`config.mk`:
```
export PLATFORM = ihp-sg13g2
export DESIGN_NAME = kinetics_step_sequencer
export DESIGN_NICKNAME = d
export VERILOG_FILES = /design/src/rtl/kinetics_pkg.sv /design/src/rtl/step_tick_divider.sv /design/src/rtl/kinetics_step_sequencer.sv
export SDC_FILE = /design/constraint.sdc
export NUM_CORES = 1
export LEC_CHECK = 0
export BUFFER_PORTS_ARGS = -buffer_cell sg13g2_buf_2
export CAP_MARGIN = 20
export CORE_AREA = 18 18 161 164
export DETAILED_ROUTE_END_ITERATION = 12
export DIE_AREA = 0 0 179 182
export SLEW_MARGIN = 20
export SYNTH_ARGS = -nofsm -noshare
export SYNTH_HDL_FRONTEND = slang
export SYNTH_SLANG_ARGS = --single-unit
```
`constraint.sdc`:
```
create_clock -name clk_in -period 1.2 [get_ports clk_in]
set_input_delay 0.18 -clock clk_in [delete_from_list [all_inputs] [get_ports clk_in]]
set_output_delay 0.18 -clock clk_in [all_outputs]
set_load 0.005 [all_outputs]
```
`src/rtl/kinetics_pkg.sv`:
```
// Shared types and constants for the reactor-kinetics step sequencer.
// Covers the precursor group count, the group index type and the sequencer states.
package kinetics_pkg;

    localparam int NUM_PRECURSOR_GROUPS = 6;

    typedef logic [2:0] grp_idx_t;

    typedef enum logic [2:0] {
        IDLE,
        FIRE,
        SETTLE,
        REQ,
        DONE
    } seq_state_t;

    localparam grp_idx_t LAST_GRP = grp_idx_t'(NUM_PRECURSOR_GROUPS - 1);

    function automatic logic is_last_group(input grp_idx_t idx);
        return idx == LAST_GRP;
    endfunction

endpackage

```
`src/rtl/step_tick_divider.sv`:
```
// Divides the system clock into physics timesteps.
// The tick marks the last cycle of each timestep.
module step_tick_divider #(
    parameter int CYCLES_PER_STEP = 6103
) (
    input  logic clk_in,
    input  logic rst_n_in,
    input  logic enable_in,
    output logic tick_out
);

    localparam int CNT_W = $clog2(CYCLES_PER_STEP);
    localparam logic [CNT_W-1:0] LAST_CNT = CNT_W'(CYCLES_PER_STEP - 1);

    logic [CNT_W-1:0] div_cnt;

    // The counter holds at zero while disabled, so every free-run phase starts a full step.
    always_ff @(posedge clk_in or negedge rst_n_in) begin
        if (!rst_n_in) begin
            div_cnt <= '0;
        end else if (!enable_in) begin
            div_cnt <= '0;
        end else if (div_cnt == LAST_CNT) begin
            div_cnt <= '0;
        end else begin
            div_cnt <= div_cnt + 1'b1;
        end
    end

    assign tick_out = (div_cnt == LAST_CNT);

endmodule

```
`src/rtl/kinetics_step_sequencer.sv`:
```
// Paces the reactor simulation: strobes the flux model each timestep, waits out its latency,
// then walks the delayed-neutron precursor groups through the shared update unit.
import kinetics_pkg::*;

module kinetics_step_sequencer #(
    parameter int CYCLES_PER_STEP  = 6103,
    parameter int KINETICS_LATENCY = 5,
    parameter int ACK_TIMEOUT      = 64
) (
    input  logic        clk_in,
    input  logic        rst_n_in,
    input  logic        enable_in,
    input  logic        step_now_in,
    input  logic        clear_flags_in,
    output logic        new_timestep_out,
    output logic        grp_req_out,
    output logic [2:0]  grp_idx_out,
    input  logic        grp_ack_in,
    output logic        busy_out,
    output logic [31:0] step_count_out,
    output logic        overrun_out,
    output logic        fault_out
);

    localparam int SETTLE_W = $clog2(KINETICS_LATENCY + 1);
    localparam int WAIT_W   = $clog2(ACK_TIMEOUT + 1);
    localparam logic [SETTLE_W-1:0] SETTLE_LOAD = SETTLE_W'(KINETICS_LATENCY - 1);
    localparam logic [WAIT_W-1:0]   WAIT_LAST   = WAIT_W'(ACK_TIMEOUT - 1);

    seq_state_t          state;
    seq_state_t          state_next;
    logic [SETTLE_W-1:0] settle_cnt;
    logic [SETTLE_W-1:0] settle_next;
    logic [WAIT_W-1:0]   wait_cnt;
    logic [WAIT_W-1:0]   wait_next;
    grp_idx_t            grp_idx;
    grp_idx_t            grp_next;

    logic tick;
    logic start;
    logic overrun_set;
    logic timeout;
    logic step_done;

    step_tick_divider #(
        .CYCLES_PER_STEP(CYCLES_PER_STEP)
    ) u_divider (
        .clk_in   (clk_in),
        .rst_n_in (rst_n_in),
        .enable_in(enable_in),
        .tick_out (tick)
    );

    // A latched fault freezes the sequencer and also masks overrun reporting.
    assign start = !fault_out && (state == IDLE) &&
                   (tick || (step_now_in && !enable_in));
    assign overrun_set = tick && (state != IDLE) && !fault_out;

    always_ff @(posedge clk_in or negedge rst_n_in) begin
        if (!rst_n_in) begin
            state      <= IDLE;
            settle_cnt <= '0;
            wait_cnt   <= '0;
            grp_idx    <= '0;
        end else begin
            state      <= state_next;
            settle_cnt <= settle_next;
            wait_cnt   <= wait_next;
            grp_idx    <= grp_next;
        end
    end

    always_comb begin
        state_next  = state;
        settle_next = settle_cnt;
        wait_next   = wait_cnt;
        grp_next    = grp_idx;
        timeout     = 1'b0;
        step_done   = 1'b0;
        case (state)
            IDLE: begin
                if (start) begin
                    state_next = FIRE;
                end
            end
            FIRE: begin
                settle_next = SETTLE_LOAD;
                state_next  = SETTLE;
            end
            SETTLE: begin
                if (settle_cnt == '0) begin
                    grp_next   = '0;
                    wait_next  = '0;
                    state_next = REQ;
                end else begin
                    settle_next = settle_cnt - 1'b1;
                end
            end
            REQ: begin
                // An ack on the final allowed wait cycle still counts as accepted.
                if (grp_ack_in) begin
                    wait_next = '0;
                    if (is_last_group(grp_idx)) begin
                        state_next = DONE;
                    end else begin
                        grp_next = grp_idx + 1'b1;
                    end
                end else if (wait_cnt == WAIT_LAST) begin
                    timeout    = 1'b1;
                    wait_next  = '0;
                    state_next = IDLE;
                end else begin
                    wait_next = wait_cnt + 1'b1;
                end
            end
            DONE: begin
                step_done  = 1'b1;
                state_next = IDLE;
            end
            default: begin
                state_next = IDLE;
            end
        endcase
    end

    always_ff @(posedge clk_in or negedge rst_n_in) begin
        if (!rst_n_in) begin
            new_timestep_out <= 1'b0;
            busy_out         <= 1'b0;
            step_count_out   <= '0;
            overrun_out      <= 1'b0;
            fault_out        <= 1'b0;
        end else begin
            new_timestep_out <= (state_next == FIRE);
            busy_out         <= (state_next != IDLE);
            if (step_done) begin
                step_count_out <= step_count_out + 32'd1;
            end
            // Setting a flag wins over a simultaneous clear.
            if (overrun_set) begin
                overrun_out <= 1'b1;
            end else if (clear_flags_in) begin
                overrun_out <= 1'b0;
            end
            if (timeout) begin
                fault_out <= 1'b1;
            end else if (clear_flags_in) begin
                fault_out <= 1'b0;
            end
        end
    end

    assign grp_req_out = (state == REQ);
    assign grp_idx_out = (state == REQ) ? grp_idx : '0;

endmodule

```
`ihp-sg13g2_excerpts/config.mk`:
```
# Excerpt of ihp-sg13g2/config.mk
# A value set with ?= is a default, which the design's own settings replace.
export DONT_USE_CELLS += \
sg13g2_lgcp_1 \
sg13g2_sighold \
sg13g2_slgcp_1 \
sg13g2_dfrbp_2
export MIN_ROUTING_LAYER    ?= Metal2
export MAX_ROUTING_LAYER    ?= Metal5
```
`ihp-sg13g2_excerpts/tech.lef`:
```
# Excerpt of ihp-sg13g2/lef/sg13g2_tech.lef
LAYER Metal2
  TYPE ROUTING ;
  DIRECTION VERTICAL ;
  PITCH 0.48 ;
  WIDTH 0.20 ;
END Metal2
LAYER Metal3
  TYPE ROUTING ;
  DIRECTION HORIZONTAL ;
  PITCH 0.42 ;
  WIDTH 0.20 ;
END Metal3
LAYER Metal4
  TYPE ROUTING ;
  DIRECTION VERTICAL ;
  PITCH 0.48 ;
  WIDTH 0.20 ;
END Metal4
LAYER Metal5
  TYPE ROUTING ;
  DIRECTION HORIZONTAL ;
  PITCH 0.42 ;
  WIDTH 0.20 ;
END Metal5
# Excerpt of ihp-sg13g2/lef/sg13g2_stdcell.lef
SITE CoreSite
  CLASS CORE ;
  SIZE 0.48 BY 3.78 ;
END CoreSite
```
`ihp-sg13g2_excerpts/setRC.tcl`:
```
# Excerpt of ihp-sg13g2/setRC.tcl
# Resistance in kohm and capacitance in pF, per um of wire. Final timing uses extracted values instead.
set_layer_rc -layer Metal2 -resistance 2.53519E-03 -capacitance 1.69121E-04
set_layer_rc -layer Metal3 -resistance 1.54329E-03 -capacitance 1.82832E-04
set_layer_rc -layer Metal4 -resistance 6.31424E-04 -capacitance 1.66454E-04
set_layer_rc -layer Metal5 -resistance 6.84051E-04 -capacitance 8.57431E-05
set_wire_rc -signal -resistance 2.07259E-03 -capacitance 1.73072E-04
set_wire_rc -clock -resistance 2.48603E-03 -capacitance 1.44812E-04
```
`ihp-sg13g2_excerpts/cells.lib`:
```
/* An excerpt, not the whole library; the values are those that the flow read. Cells: for some kinds
   of gate, the type with the most total area after synthesis of run 1. Some cells of the worst
   setup path after synthesis of run 1 are included. Delay tables are given for some arcs of that
   path, cut to the rows and columns near its slews and loads. Where several tables fit an arc's
   edges, the slowest sets its delay; tables that set no delay on this path are left out. Further
   tables are examples, with their first few index points only. Everything else is left out. */
/* ihp-sg13g2/lib/sg13g2_stdcell_typ_1p20V_25C.lib */
library (sg13g2_stdcell_typ_1p20V_25C) {
  delay_model : table_lookup;
  capacitive_load_unit (1,pf);
  leakage_power_unit : "1pW";
  time_unit : "1ns";
  voltage_unit : "1V";
  nom_temperature : 25;
  nom_voltage : 1.2;
  operating_conditions (sg13g2_stdcell_typ_1p20V_25C) {
    process : 1;
    temperature : 25;
    voltage : 1.2;
  }
  lu_table_template (TIMING_DELAY_7x7ds1) {
    variable_1 : input_net_transition;
    variable_2 : total_output_net_capacitance;
  }
  power_lut_template (passive_POWER_7x1ds1) {
    variable_1 : input_transition_time;
  }
  cell (sg13g2_buf_8) {
    area : 23.5872;
    pin (X) {
      direction : "output";
      function : "A";
      max_capacitance : 2.4;
      timing () {
        related_pin : "A";
        timing_sense : positive_unate;
        timing_type : combinational;
        cell_fall (TIMING_DELAY_7x7ds1) {
          index_1 ("0.0186, 0.0966");
          index_2 ("0.001, 0.1872, 0.312");
          values ( \
            "0.0630408, 0.128584, 0.164302", \
            "0.100198, 0.166951, 0.202729" \
          );
        }
      }
    }
    pin (A) {
      direction : "input";
      capacitance : 0.00856578;
      rise_capacitance : 0.00870885;
      fall_capacitance : 0.00842272;
    }
  }
  cell (sg13g2_dfrbpq_1) {
    area : 48.9888;
    cell_leakage_power : 510.516;
    pin (Q) {
      direction : "output";
      function : "IQ";
      max_capacitance : 0.3;
      timing () {
        related_pin : "CLK";
        timing_sense : non_unate;
        timing_type : rising_edge;
        cell_fall (TIMING_DELAY_7x7ds1) {
          index_1 ("0.0186, 0.0966");
          index_2 ("0.001, 0.0234");
          values ( \
            "0.154285, 0.209118", \
            "0.191894, 0.246853" \
          );
        }
      }
    }
    pin (CLK) {
      direction : "input";
      capacitance : 0.00276968;
      rise_capacitance : 0.00296935;
      fall_capacitance : 0.00253673;
      internal_power () {
        rise_power (passive_POWER_7x1ds1) {
          index_1 ("0.0186, 0.0966");
          values ( \
            "0.0110468, 0.0106605" \
          );
        }
      }
    }
    pin (D) {
      direction : "input";
      capacitance : 0.00141962;
      rise_capacitance : 0.00140953;
      fall_capacitance : 0.00142972;
    }
    pin (RESET_B) {
      direction : "input";
      capacitance : 0.00508666;
      rise_capacitance : 0.00509659;
      fall_capacitance : 0.00507838;
    }
    ff (IQ,IQN) {
      clear : "RESET_B'";
      clocked_on : "CLK";
      next_state : "D";
    }
  }
  cell (sg13g2_nand4_1) {
    area : 10.8864;
    cell_leakage_power : 91.5718;
    pin (Y) {
      direction : "output";
      function : "!(A*B*C*D)";
      max_capacitance : 0.3;
    }
    pin (A) {
      direction : "input";
      capacitance : 0.00287103;
      rise_capacitance : 0.00290247;
      fall_capacitance : 0.00283958;
    }
    pin (B) {
      direction : "input";
      capacitance : 0.00301034;
      rise_capacitance : 0.00310698;
      fall_capacitance : 0.00291369;
    }
    pin (C) {
      direction : "input";
      capacitance : 0.00302907;
      rise_capacitance : 0.00313842;
      fall_capacitance : 0.00291972;
    }
    pin (D) {
      direction : "input";
      capacitance : 0.00299934;
      rise_capacitance : 0.00312127;
      fall_capacitance : 0.00287742;
    }
  }
  cell (sg13g2_nor4_2) {
    area : 21.7728;
    cell_leakage_power : 199.535;
    pin (Y) {
      direction : "output";
      function : "!(A+B+C+D)";
      max_capacitance : 0.6;
      timing () {
        related_pin : "A";
        timing_sense : negative_unate;
        timing_type : combinational;
        cell_rise (TIMING_DELAY_7x7ds1) {
          index_1 ("0.0186, 0.0966");
          index_2 ("0.001, 0.0468");
          values ( \
            "0.111204, 0.386114", \
            "0.13666, 0.41212" \
          );
        }
      }
    }
    pin (A) {
      direction : "input";
      capacitance : 0.00575888;
      rise_capacitance : 0.00569235;
      fall_capacitance : 0.0058254;
    }
    pin (B) {
      direction : "input";
      capacitance : 0.00571716;
      rise_capacitance : 0.00569981;
      fall_capacitance : 0.0057345;
    }
    pin (C) {
      direction : "input";
      capacitance : 0.00567206;
      rise_capacitance : 0.00570015;
      fall_capacitance : 0.00564397;
    }
    pin (D) {
      direction : "input";
      capacitance : 0.00553397;
      rise_capacitance : 0.00571868;
      fall_capacitance : 0.00534926;
    }
  }
  cell (sg13g2_or2_2) {
    area : 10.8864;
    pin (X) {
      direction : "output";
      function : "(A+B)";
      max_capacitance : 0.6;
      timing () {
        related_pin : "B";
        timing_sense : positive_unate;
        timing_type : combinational;
        cell_fall (TIMING_DELAY_7x7ds1) {
          index_1 ("0.0186, 0.0966, 0.174");
          index_2 ("0.001, 0.0468");
          values ( \
            "0.114227, 0.192783", \
            "0.148559, 0.22736", \
            "0.176515, 0.256731" \
          );
        }
      }
    }
    pin (A) {
      direction : "input";
      capacitance : 0.00245609;
      rise_capacitance : 0.00244437;
      fall_capacitance : 0.00246782;
    }
    pin (B) {
      direction : "input";
      capacitance : 0.00228363;
      rise_capacitance : 0.00233603;
      fall_capacitance : 0.00223122;
    }
  }
  cell (sg13g2_xor2_1) {
    area : 14.5152;
    cell_leakage_power : 184.817;
    pin (X) {
      direction : "output";
      function : "(A^B)";
      max_capacitance : 0.3;
      timing () {
        related_pin : "B";
        timing_sense : positive_unate;
        timing_type : combinational;
        when : "!A";
        cell_rise (TIMING_DELAY_7x7ds1) {
          index_1 ("0.0966, 0.174, 0.3294");
          index_2 ("0.001, 0.0234");
          values ( \
            "0.106176, 0.236836", \
            "0.127468, 0.258204", \
            "0.158904, 0.289961" \
          );
        }
      }
    }
    pin (A) {
      direction : "input";
      capacitance : 0.00574527;
      rise_capacitance : 0.00581365;
      fall_capacitance : 0.00567688;
    }
    pin (B) {
      direction : "input";
      capacitance : 0.00513561;
      rise_capacitance : 0.00521677;
      fall_capacitance : 0.00505445;
    }
  }
}
```
Word level (Yosys, flattened, before mapping)
Index checks and enable logic that the tools add are counted.

Equal/unequal tests: 12. Reduce and logical (&&, ||, !) cells: 19. $add $sub $neg: 5. Multiplexer cells: 26.

Operator list (count): $add 32x1->32 const B (1); $mux 3 (10); $mux 13 (2); $mux 7 (3); $pmux 7 s2 (1); $add 13x1->13 const B (1); $eq 13x13->1 const B (1); $pmux 3 s2 (2); $pmux 3 s4 (1); $reduce_bool 2->1 (4); $add 7x1->7 const B (1); $eq 7x6->1 const B (1); $mux 1 (7); $eq 3x1->1 const B (2); $eq 3x2->1 const B (2); $eq 3x3->1 const B (2); $logic_not 3->1 (2); $ne 2x2->1 const B (3); $reduce_bool 3->1 (2); $logic_and 1x1->1 (5); $reduce_and 2->1 (2); $reduce_and 4->1 (1); $add 3x1->3 const B (1); $sub 3x1->3 const B (1); 3 further kinds (4).

Output and inout bits: 40. Bits in registers: 65. Word-level logic and storage cells: 72. Bits of input ports: 6.

Longest topological paths before layout
Gate-level depths: netlist of run 1.

Depth in word-level cells: 7. Mapped depth: 6. Mapped depth without buffers: 4.

Cells and area by module
A second synthesis of run 1 with hierarchy kept.

Cells, all modules: 313. Area total of the unflattened synthesis: 5813.1 um2.

By module, submodules not included: kinetics_step_sequencer (cells each 250, seq. area each 2547.4 um2, instances 1, area each 4668.3 um2); step_tick_divider (cells each 63, seq. area each 636.9 um2, instances 1, area each 1144.9 um2).

Worst setup path after synthesis of run 1
No wires, ideal clock.

Kind: flip-flop to flip-flop. Start point: register state[1]. End point: register step_count_out[19]. Period minus slack after synthesis: 1.085 ns. Arrival time: 0.962 ns. Setup slack: 0.115 ns. Stages on the path, launching flop included: 7. Required time: 1.077 ns. Buffers on the path: 2. Library setup time: 0.123 ns. Cells stage by stage: dfrbpq_1 buf_8 or2_2 or3_2 buf_8 nor4_2 xor2_1.

Word-level cells in the longest chain between the ends: 2.

RTL lines: from (decl) (RTL line kinetics_step_sequencer.sv:30) `seq_state_t state;`; from (signal assigned) (RTL line kinetics_step_sequencer.sv:66) `state <= state_next;`; $eq 3x3->1 (RTL line kinetics_step_sequencer.sv:80) `case (state)`; $mux 1 (RTL line kinetics_step_sequencer.sv:80); to (signal assigned) (RTL line kinetics_step_sequencer.sv:137) `step_count_out <= step_count_out + 32'd1;`; to (decl) (RTL line kinetics_step_sequencer.sv:20) `output logic [31:0] step_count_out,`.

Every way passes these cells. A chain may end at the register's enable or synchronous reset.

Worst setup path after layout of run 1
Start point: register state[0]. End point: output port grp_idx_out[1].

Word-level cells in the longest chain between the ends: 2.

RTL lines: $eq 3x2->1 (RTL line kinetics_step_sequencer.sv:154) `assign grp_idx_out = (state == REQ) ? grp_idx : '0;`; $mux 3 (RTL line kinetics_step_sequencer.sv:154); to (decl) (RTL line kinetics_step_sequencer.sv:17) `output logic [2:0] grp_idx_out,`.

Every way passes these cells.

Use of the excerpt's cells after synthesis of run 1
Cells by type: dfrbpq_1 (count 65, area of all instances 3184.3 um2); xor2_1 (count 26, area of all instances 377.4 um2); nor4_2 (count 15, area of all instances 326.6 um2); nand4_1 (count 16, area of all instances 174.2 um2); buf_8 (count 3, area of all instances 70.8 um2); or2_2 (count 1, area of all instances 10.9 um2); types not in the excerpt (22) (count 197, area of all instances 1839.5 um2); total (count 323, area of all instances 5983.6 um2).

Worst setup path after synthesis of run 1, arc by arc
No wires, ideal clock.

Kind: flip-flop to flip-flop. Launch clock arrival: 0.0000 ns.

Arc by arc: dfrbpq_1 (pins CLK to Q, transitions rise to fall, input transition 0.0000 ns, fanout 1, load 0.0084 pF, arc delay 0.1635 ns, arrival at the output 0.1635 ns); buf_8 (pins A to X, transitions fall to fall, input transition 0.0358 ns, fanout 9, load 0.0270 pF, arc delay 0.0804 ns, arrival at the output 0.2439 ns); or2_2 (pins B to X, transitions fall to fall, input transition 0.0262 ns, fanout 5, load 0.0174 pF, arc delay 0.1457 ns, arrival at the output 0.3895 ns); or3_2 (pins A to X, transitions fall to fall, input transition 0.0544 ns, fanout 2, load 0.0168 pF, arc delay 0.2111 ns, arrival at the output 0.6007 ns); buf_8 (pins A to X, transitions fall to fall, input transition 0.0628 ns, fanout 10, load 0.0579 pF, arc delay 0.1043 ns, arrival at the output 0.7050 ns); nor4_2 (pins A to Y, transitions fall to rise, input transition 0.0382 ns, fanout 1, load 0.0052 pF, arc delay 0.1429 ns, arrival at the output 0.8479 ns); xor2_1 (pins B to X, transitions rise to rise, input transition 0.1158 ns, fanout 1, load 0.0014 pF, arc delay 0.1138 ns, arrival at the output 0.9618 ns).

Arrival time: 0.9618 ns. Required time: 1.0767 ns. Setup slack: 0.1149 ns.

==> results of run 1 <==
[worst max path at each step]
stage          slack (ns)            endpoint  depth (start not counted)              start
2_1_floorplan        0.11  step_count_out[19]                          6           state[1]
3_3_place_gp         0.05  step_count_out[10]                          5  step_count_out[6]
3_5_place_dp         0.04  step_count_out[19]                          5           state[1]
4_1_cts              0.01         wait_cnt[5]                          9           state[0]
5_1_grt             -0.04      grp_idx_out[1]                          6           state[0]
6_report             0.04      grp_idx_out[1]                          6           state[0]
[power by group]
group | internal (mW) | switching (mW)
registers | 3.19 | 0.115
clock network | 2.03 | 0.819
logic | 0.438 | 0.486
total | 5.66 | 1.42
[what timing repair did]
item | in CTS | in global routing
hold buffers | 0 | 0
pin swaps | 1 | 9
resized for setup | 7 | 14
endpoints found under the setup margin | 4 | 27
setup buffers | 7 | 8
[metal layers]
| layer | up-vias | wire (um) | global-route usage |
|---|---|---|---|
| Metal5 | - | 0 | 0 |
| Metal1 | 1423 | - | - |
| Metal3 | 23 | 4410 | 0.0692 |
| Metal2 | 1155 | 6020 | 0.118 |
| Metal4 | 0 | 65 | 0 |
[per-stage QoR]
stage	instance area (sq um)	setup slack (ns)	cells	TNS, ns	utilization
floorplan	5980	0.115	323	0	-
global placement	6670	0.0511	405	0	0.326
detailed placement	6670	0.0431	405	0	0.326
CTS	7570	0.0125	444	0	0.370
global route	7670	-0.0365	449	-0.0837	0.374
finish	7670	0.0363	449	0	0.374
[state kept, by name, indices dropped and copies added (netlist names), 3 cells and up]
signal,flops
step_count_out,32
u_divider.div_cnt,13
wait_cnt,7
grp_idx,3
settle_cnt,3
state,3
[logic make-up after synthesis]
kind of cell | synth area share
AND/OR/NAND/NOR | 0.255
XOR/XNOR | 0.116
flip-flops | 0.532
AO/OA/AOI/OAI | 0.0509
buffers and inverters | 0.0458
[Yosys cell counts, drive strengths merged]
master,instances
nand4,16
and2,8
nor2b,6
nor3,12
dfrbpq,65
buf,14
nor2,27
o21ai,16
and4,6
a21oi,8
a22oi,8
nor4,16
or3,1
xnor2,22
inv,19
nand2,18
nand2b,5
or4,2
nand3,19
xor2,26
or2,4
nand3b,4
and3,1
[area by class of cell]
| type | instances | area share |
|---|---|---|
| flip-flops and latches | 65 | 0.416 |
| multi-input cells | 225 | 0.332 |
| repair buffers | 108 | 0.129 |
| clock buffers | 17 | 0.0977 |
| inverters | 19 | 0.0142 |
| clock inverters | 15 | 0.0106 |
==> metrics.cfg, run 1 <==
[status]
status=complete, but fails checks
violations=fanout limit

[routing]
ant_nets=0
vias_per_cell=5.79
drt_iter0_drc=118
wirelength_mm=10.5
vias=2601
firstDrtPassIters=4
wire_per_inst_um=23.4
drc=0

[clocking]
insertion_delay_ns=0.29
cts_inserted_buffers=17
clkTransAtPathRegs_ns=0.03
cts_num_sinks=65
cts_tree=built
cts_root_buf=buf_8
cts.path.max_buffers=2
htree_levels=4

[finish]
multi_input_area_sq_mm=0.00255
final_common_cell=dfrbpq_1
final-seq-area_sq_mm=0.00319
area_delta_synth_final_pct=28.1
final_cell_mix=dfrbpq_1, buf_2, buf_1
drive_above_1_share=0.227
fill_cells=1283
n_antenna_cell=0
nets=442

[timing]
final.setup_skew_ns=0.00755
maxSlewViolCount=0
hold_viol_final=0
finalSetupViolCount=0
period_needed_ns=1.16
fmax_mhz=859
worstMarginPinSlew_ns=0.251
worst_hold_slack_ns=0.0401
drv_fanout=1
slew_headroom=0.900
rsz0062_at_grt=true
period_share=0.970

[worst_setup_path]
slowest_stage=dfrbpq_2
rr_startpoint=state[1]
path_max_fanout=4
worstSetupStartpointType=register
max_stage_delay_ns=0.19
arrival_ns=0.98
crit_family=buffers and inverters
crit_path_cell_trace=buf_8 > nand3b_1 > buf_2 > buf_8 > nor2_2 > buf_2
critical_path_class=reg -> out
endpoint_kind=output port
crit_required_ns=1.02
reg2regPathDepth=5
worstPathBufferInverterCount=4
r2r_slack_ns=0.06
regToRegEndpoint=step_count_out[27]

[floorplan]
core_area_sq_mm=0.0205
nWellTaps=0
die_h_um=182
rows=38
start_util=0.292
ios=46
die-area_sq_mm=0.0326
fp.dieW_um=179

[min_path]
hold_end=overrun_out
holdPathStages=2
min_from=clear_flags_in
hold_class=in -> reg

[synth]
yosysWarnings=1
yosysSeqAreaShare=0.532
synth.net_count=329
synth_area_sq_mm=0.00598
yosys-top-cells-area=dfrbpq_1, xor2_1, nor4_2
ys_seq_elements=65
syn-instance-count=323
yosysUniqueCellTypes=28
postSynthAreaPerCell_sq_um=18.5
yosysTopAreaCellShare=0.532
yosysTopAreaCell=dfrbpq_1

[power]
vdd.ir_drop.worst_v=0.0370
p_total_mw=7.08
p_leak_nw=848
power_density_mw_per_mm2=923

[grt]
gr-total-overflow=0
grt_max_degree=17
grt_pass1_wl_mm=17.1
first_global_vias=2741
track_usage=0.0457
antenna_found_initial=0

[place]
dpl.hpwl_mm=7.95
numPortBuffers=45
gp_congestion=0.461

[job]
cap_violations=0

No activity file was read; power rests on OpenSTA's default activity.
==> run 2, diff against run 1 <==
- REMOVE_ABC_BUFFERS: default -> 1
==> metrics.cfg, run 2 (synthesized netlist as in run 1, its figures left out) <==
[clocking]
postCtsHoldBufs=0  ; unchanged
htree_levels=4  ; unchanged
clkTransAtPathRegs_ns=0.03  ; about the same
cts_root_buf=buf_8
cts_tree=built
cts_num_sinks=65  ; unchanged
insertion_delay_ns=0.29  ; about the same
cts.path.max_buffers=2  ; unchanged
cts_inserted_buffers=17  ; unchanged

[timing]
setup_slack_ns=0.0382  ; +0.00192 ns
period_share=0.968  ; -0.00160
finalSetupViolCount=0  ; unchanged
maxSlewViolCount=0  ; unchanged
fin_setup_tns_ns=0  ; unchanged
rsz0062_at_grt=true
drv_fanout=1  ; unchanged
hold_viol_final=0  ; unchanged
fmax_mhz=861  ; +0.17%
final.setup_skew_ns=0.00444  ; -0.00311 ns
period_needed_ns=1.16  ; -0.00192 ns
slew_headroom=0.894  ; -0.00637
worstMarginPinSlew_ns=0.267  ; +0.0160 ns

[routing]
vias=2660  ; +2.3%
drc=0  ; unchanged
ant_nets=0  ; unchanged
wire_per_inst_um=24.4  ; +4.3%
vias_per_cell=5.80  ; about the same
wirelength_mm=11.2  ; +6.6%
drt_iter0_drc=86  ; -27%
firstDrtPassIters=6  ; +2
metal2_length_mm=6.21  ; +3.3%
wl_metal4_um=128  ; +97%
dr_wl_metal3_mm=4.85  ; +9.8%

[worst_setup_path]
path_max_fanout=5  ; +1
crit_required_ns=1.02  ; about the same
endpoint_kind=output port
critical_path_class=reg -> out
worstSetupStartpointType=register
arrival_ns=0.98  ; about the same

[floorplan]
rows=38  ; unchanged
ios=46  ; unchanged
die_h_um=182  ; unchanged
die-area_sq_mm=0.0326  ; unchanged
nWellTaps=0  ; unchanged
start_util=0.292  ; unchanged
core_area_sq_mm=0.0205  ; unchanged
fp.dieW_um=179  ; unchanged

[finish]
area_delta_synth_final_pct=29.2
utilization=0.378  ; +0.00310
largest_register_ffs=32  ; unchanged
nets=452  ; +2.3%
stdcell_count=459  ; +2.2%
final-seq-area_sq_mm=0.00320  ; +0.23%
multi_input_area_sq_mm=0.00254  ; -0.36%
final_cell_mix=dfrbpq_1, buf_1, buf_2
regMostFlops=step_count_out
drive_above_1_share=0.229  ; +0.00159
postLayoutCellArea_sq_mm=0.00773  ; +0.83%
n_antenna_cell=0  ; unchanged
fill_cells=1285  ; +0.16%
final_common_cell=dfrbpq_1
reg.largest.list=step_count_out: 32 flops, u_divider.div_cnt: 13 flops, wait_cnt: 7 flops

[power]
power_density_mw_per_mm2=920  ; -0.42%
vdd.ir_drop.worst_v=0.0160  ; -57%
p_leak_nw=843  ; -0.49%

[status]
violations=fanout limit
status=complete, but fails checks

[place]
dpl.hpwl_mm=7.90  ; -0.70%
place_ws_ns=0.0299  ; -0.0133 ns
numPortBuffers=45  ; unchanged
placedCellCount=404  ; -0.25%
placed_area_sq_mm=0.00666  ; -0.11%
gp_congestion=0.465  ; +0.80%

[grt]
track_usage=0.0474  ; +0.00163
grt_pass1_wl_mm=17.5  ; +2.2%
grt_max_degree=17  ; unchanged
gr-total-overflow=0  ; unchanged
first_global_vias=2734  ; -0.26%
antenna_found_initial=0  ; unchanged

[min_path]
hold_class=in -> reg

[job]
cap_violations=0  ; unchanged

==> run 2: changes by cell type in the layout (fill, tap and decap cells not counted), sizes merged <==
| cell | previous run | this run |
|---|---|---|
| buf | 125 | 135 |
==> run 2: path summary, 6_finish.rpt <==
path	start	end	slack, ns	cells past startpoint
max	state[0]	grp_idx_out[0]	0.04	6
min	clear_flags_in	overrun_out	0.04	2
max reg2reg	state[0]	grp_idx[1]	0.05	7
min reg2reg	step_count_out[31]	step_count_out[31]	0.29	1
max in group asynchronous	rst_n_in	step_count_out[16]	0.71	3
min in group asynchronous	rst_n_in	wait_cnt[4]	0.13	1
==> run 2: report_power, final <==
group,internal [mW],switching (mW)
logic,0.435,0.499
registers,3.20,0.119
clock network,2.03,0.829
total,5.66,1.45
==> run 2: cell type report <==
class                           instances  share of cell area
Multi-Input combinational cell        225               0.328
Clock inverter                         15              0.0106
Inverter                               19              0.0141
Timing Repair Buffer                  118               0.137
Clock buffer                           17              0.0969
Sequential cell                        65               0.413
==> run 2: critical path, stage by stage (launching register included) <==
cell and delay, ns:
dfrbpq_2 0.19, buf_8 0.08, nand3b_1 0.11, buf_2 0.12, inv_4 0.03, and2_1 0.09, buf_2 0.08
==> run 2: routing by layer <==
layer	track usage	share of wire
Metal2	0.115	0.56
Metal3	0.0775	0.43
Metal4	0	0.011
Metal5	0	0
==> run 2: what timing repair did <==
action	in CTS	in global routing
setup buffers	2	22
endpoints found under the hold margin	0	0
pin swaps	1	8
setup endpoints to repair	4	29
resized for setup	7	13
==> run 2: per-stage QoR <==
step           hold WS, ns  power [mW]
2_1_floorplan        0.261        3.77
3_3_place_gp         0.278        4.08
3_5_place_dp         0.279        4.11
4_1_cts             0.0254        7.06
5_1_grt             0.0165        7.37
6_report            0.0361        7.11
==> run 3, diff against run 2 <==
- CORE_AREA: 18 18 161 164 -> 18 18 202 132
- DIE_AREA: 0 0 179 182 -> 0 0 220 150
- HOLD_SLACK_MARGIN: default -> 0.02
==> metrics.cfg, run 3 (synthesized netlist as in run 1, its figures left out) <==
[status]
status=complete, but fails checks
violations=fanout limit

[place]
dpl.hpwl_mm=8.52  ; +7.9%
placedCellCount=404  ; unchanged
placed_area_sq_mm=0.00666  ; unchanged
numPortBuffers=45  ; unchanged
place_ws_ns=0.0246  ; -0.00522 ns
gp_congestion=0.482  ; +3.8%

[timing]
worst_hold_slack_ns=0.0374  ; +0.00132 ns
setup_slack_ns=0.0240  ; -0.0142 ns
fmax_mhz=850  ; -1.2%
rsz0062_at_grt=true
maxSlewViolCount=0  ; unchanged
fin_setup_tns_ns=0  ; unchanged
hold_viol_final=0  ; unchanged
worstMarginPinSlew_ns=0.274  ; +0.00667 ns
period_share=0.980  ; +0.0118
period_needed_ns=1.18  ; +0.0142 ns
finalSetupViolCount=0  ; unchanged
slew_headroom=0.891  ; -0.00266
drv_fanout=1  ; unchanged
final.setup_skew_ns=0.00303  ; -0.00141 ns

[power]
p_total_mw=7.09  ; -0.33%
p_leak_nw=819  ; -2.9%
vdd.ir_drop.worst_v=0.00790  ; -51%
power_density_mw_per_mm2=921  ; +0.19%

[finish]
utilization=0.383  ; +0.00510
reg.largest.list=step_count_out: 32 flops, u_divider.div_cnt: 13 flops, wait_cnt: 7 flops
n_antenna_cell=0  ; unchanged
area_delta_synth_final_pct=28.5
fill_cells=1279  ; -0.47%
final_common_cell=dfrbpq_1
nets=443  ; -2.0%
multi_input_area_sq_mm=0.00255  ; +0.43%
largest_register_ffs=32  ; unchanged
drive_above_1_share=0.236  ; +0.00680
postLayoutCellArea_sq_mm=0.00769  ; -0.52%
regMostFlops=step_count_out
stdcell_count=450  ; -2.0%
final_cell_mix=dfrbpq_1, buf_2, buf_1
final-seq-area_sq_mm=0.00319  ; -0.23%

[grt]
grt_max_degree=17  ; unchanged
track_usage=0.0491  ; +0.00173
gr-total-overflow=0  ; unchanged
grt_pass1_wl_mm=18.1  ; +3.5%
antenna_found_initial=0  ; unchanged
first_global_vias=2852  ; +4.3%

[routing]
ant_nets=0  ; unchanged
firstDrtPassIters=4  ; -2
drc=0  ; unchanged
top_layer=Metal4
metal2_length_mm=5.73  ; -7.8%
drt_iter0_drc=143  ; +66%
wire_per_inst_um=25.2  ; +3.2%
vias_per_cell=5.78  ; -0.26%
wl_metal4_um=69  ; -46%
wirelength_mm=11.3  ; +1.2%
dr_wl_metal3_mm=5.53  ; +14%
vias=2601  ; -2.2%

[worst_setup_path]
path_max_fanout=3  ; -2
crit_required_ns=1.02  ; about the same
critical_path_class=reg -> out
worstSetupStartpointType=register
endpoint_kind=output port
arrival_ns=1.00  ; +0.02 ns
r2r_slack_ns=0.07  ; +0.02 ns

[floorplan]
start_util=0.298  ; +0.00549
fp.dieW_um=220  ; +23%
nWellTaps=0  ; unchanged
rows=29  ; -24%
core_area_sq_mm=0.0201  ; -1.8%
die-area_sq_mm=0.0330  ; +1.3%
ios=46  ; unchanged
die_h_um=150  ; -18%

[clocking]
cts_root_buf=buf_8
cts_num_sinks=65  ; unchanged
clkTransAtPathRegs_ns=0.03  ; about the same
insertion_delay_ns=0.29  ; about the same
cts.path.max_buffers=2  ; unchanged
cts_inserted_buffers=17  ; unchanged
cts_tree=built
htree_levels=4  ; unchanged
postCtsHoldBufs=0  ; unchanged

[job]
cap_violations=0  ; unchanged

[min_path]
hold_class=in -> reg

-- run 3: changes by cell type in the layout (fill, tap and decap cells not counted), moves of 2 or more --
cell      before  now
buf_2         51   53
dfrbpq_2       6    2
buf_4          6    4
buf_1         57   46
buf_8          5    7
dfrbpq_1      59   63
-- run 3: final cells by class --
type,instances,area share
Clock buffer,17,0.0974
Clock inverter,15,0.0106
Inverter,19,0.0142
Multi-Input combinational cell,225,0.331
Sequential cell,65,0.414
Timing Repair Buffer,109,0.132
-- run 3: worst max-delay path: stages, from the launching register on --
cell      delay (ns)
dfrbpq_2        0.20
buf_8           0.07
nand3b_1        0.09
buf_2           0.13
buf_8           0.09
nor2_2          0.05
buf_2           0.08
-- run 3: worst paths after layout --
path,startpoint,endpoint,depth (start not counted)
worst min-delay path,clear_flags_in,overrun_out,2
min in group asynchronous,rst_n_in,wait_cnt[6],1
worst max-delay path,state[0],grp_idx_out[1],6
max in group asynchronous,rst_n_in,u_divider.div_cnt[1],3
worst max register to register,state[0],wait_cnt[5],8
worst min register to register,step_count_out[19],step_count_out[19],1
-- run 3: where the power goes --
group          switching [mW]  total [mW]  internal, mW
clock network           0.819        2.85          2.03
logic                   0.488       0.920         0.432
registers               0.121        3.32          3.20
total                    1.43        7.09          5.66
-- run 3: repair_timing --
item	4_1_cts	5_1_grt
hold endpoints to repair	0	0
endpoints found under the setup margin	4	37
pin swaps	0	13
setup buffers	5	10
gates resized for setup	7	12
-- run 3: per-layer routing --
| layer | vias up | GRT usage |
|---|---|---|
| Metal5 | - | 0 |
| Metal4 | 0 | 0 |
| Metal3 | 21 | 0.0876 |
| Metal2 | 1169 | 0.111 |
| Metal1 | 1411 | - |
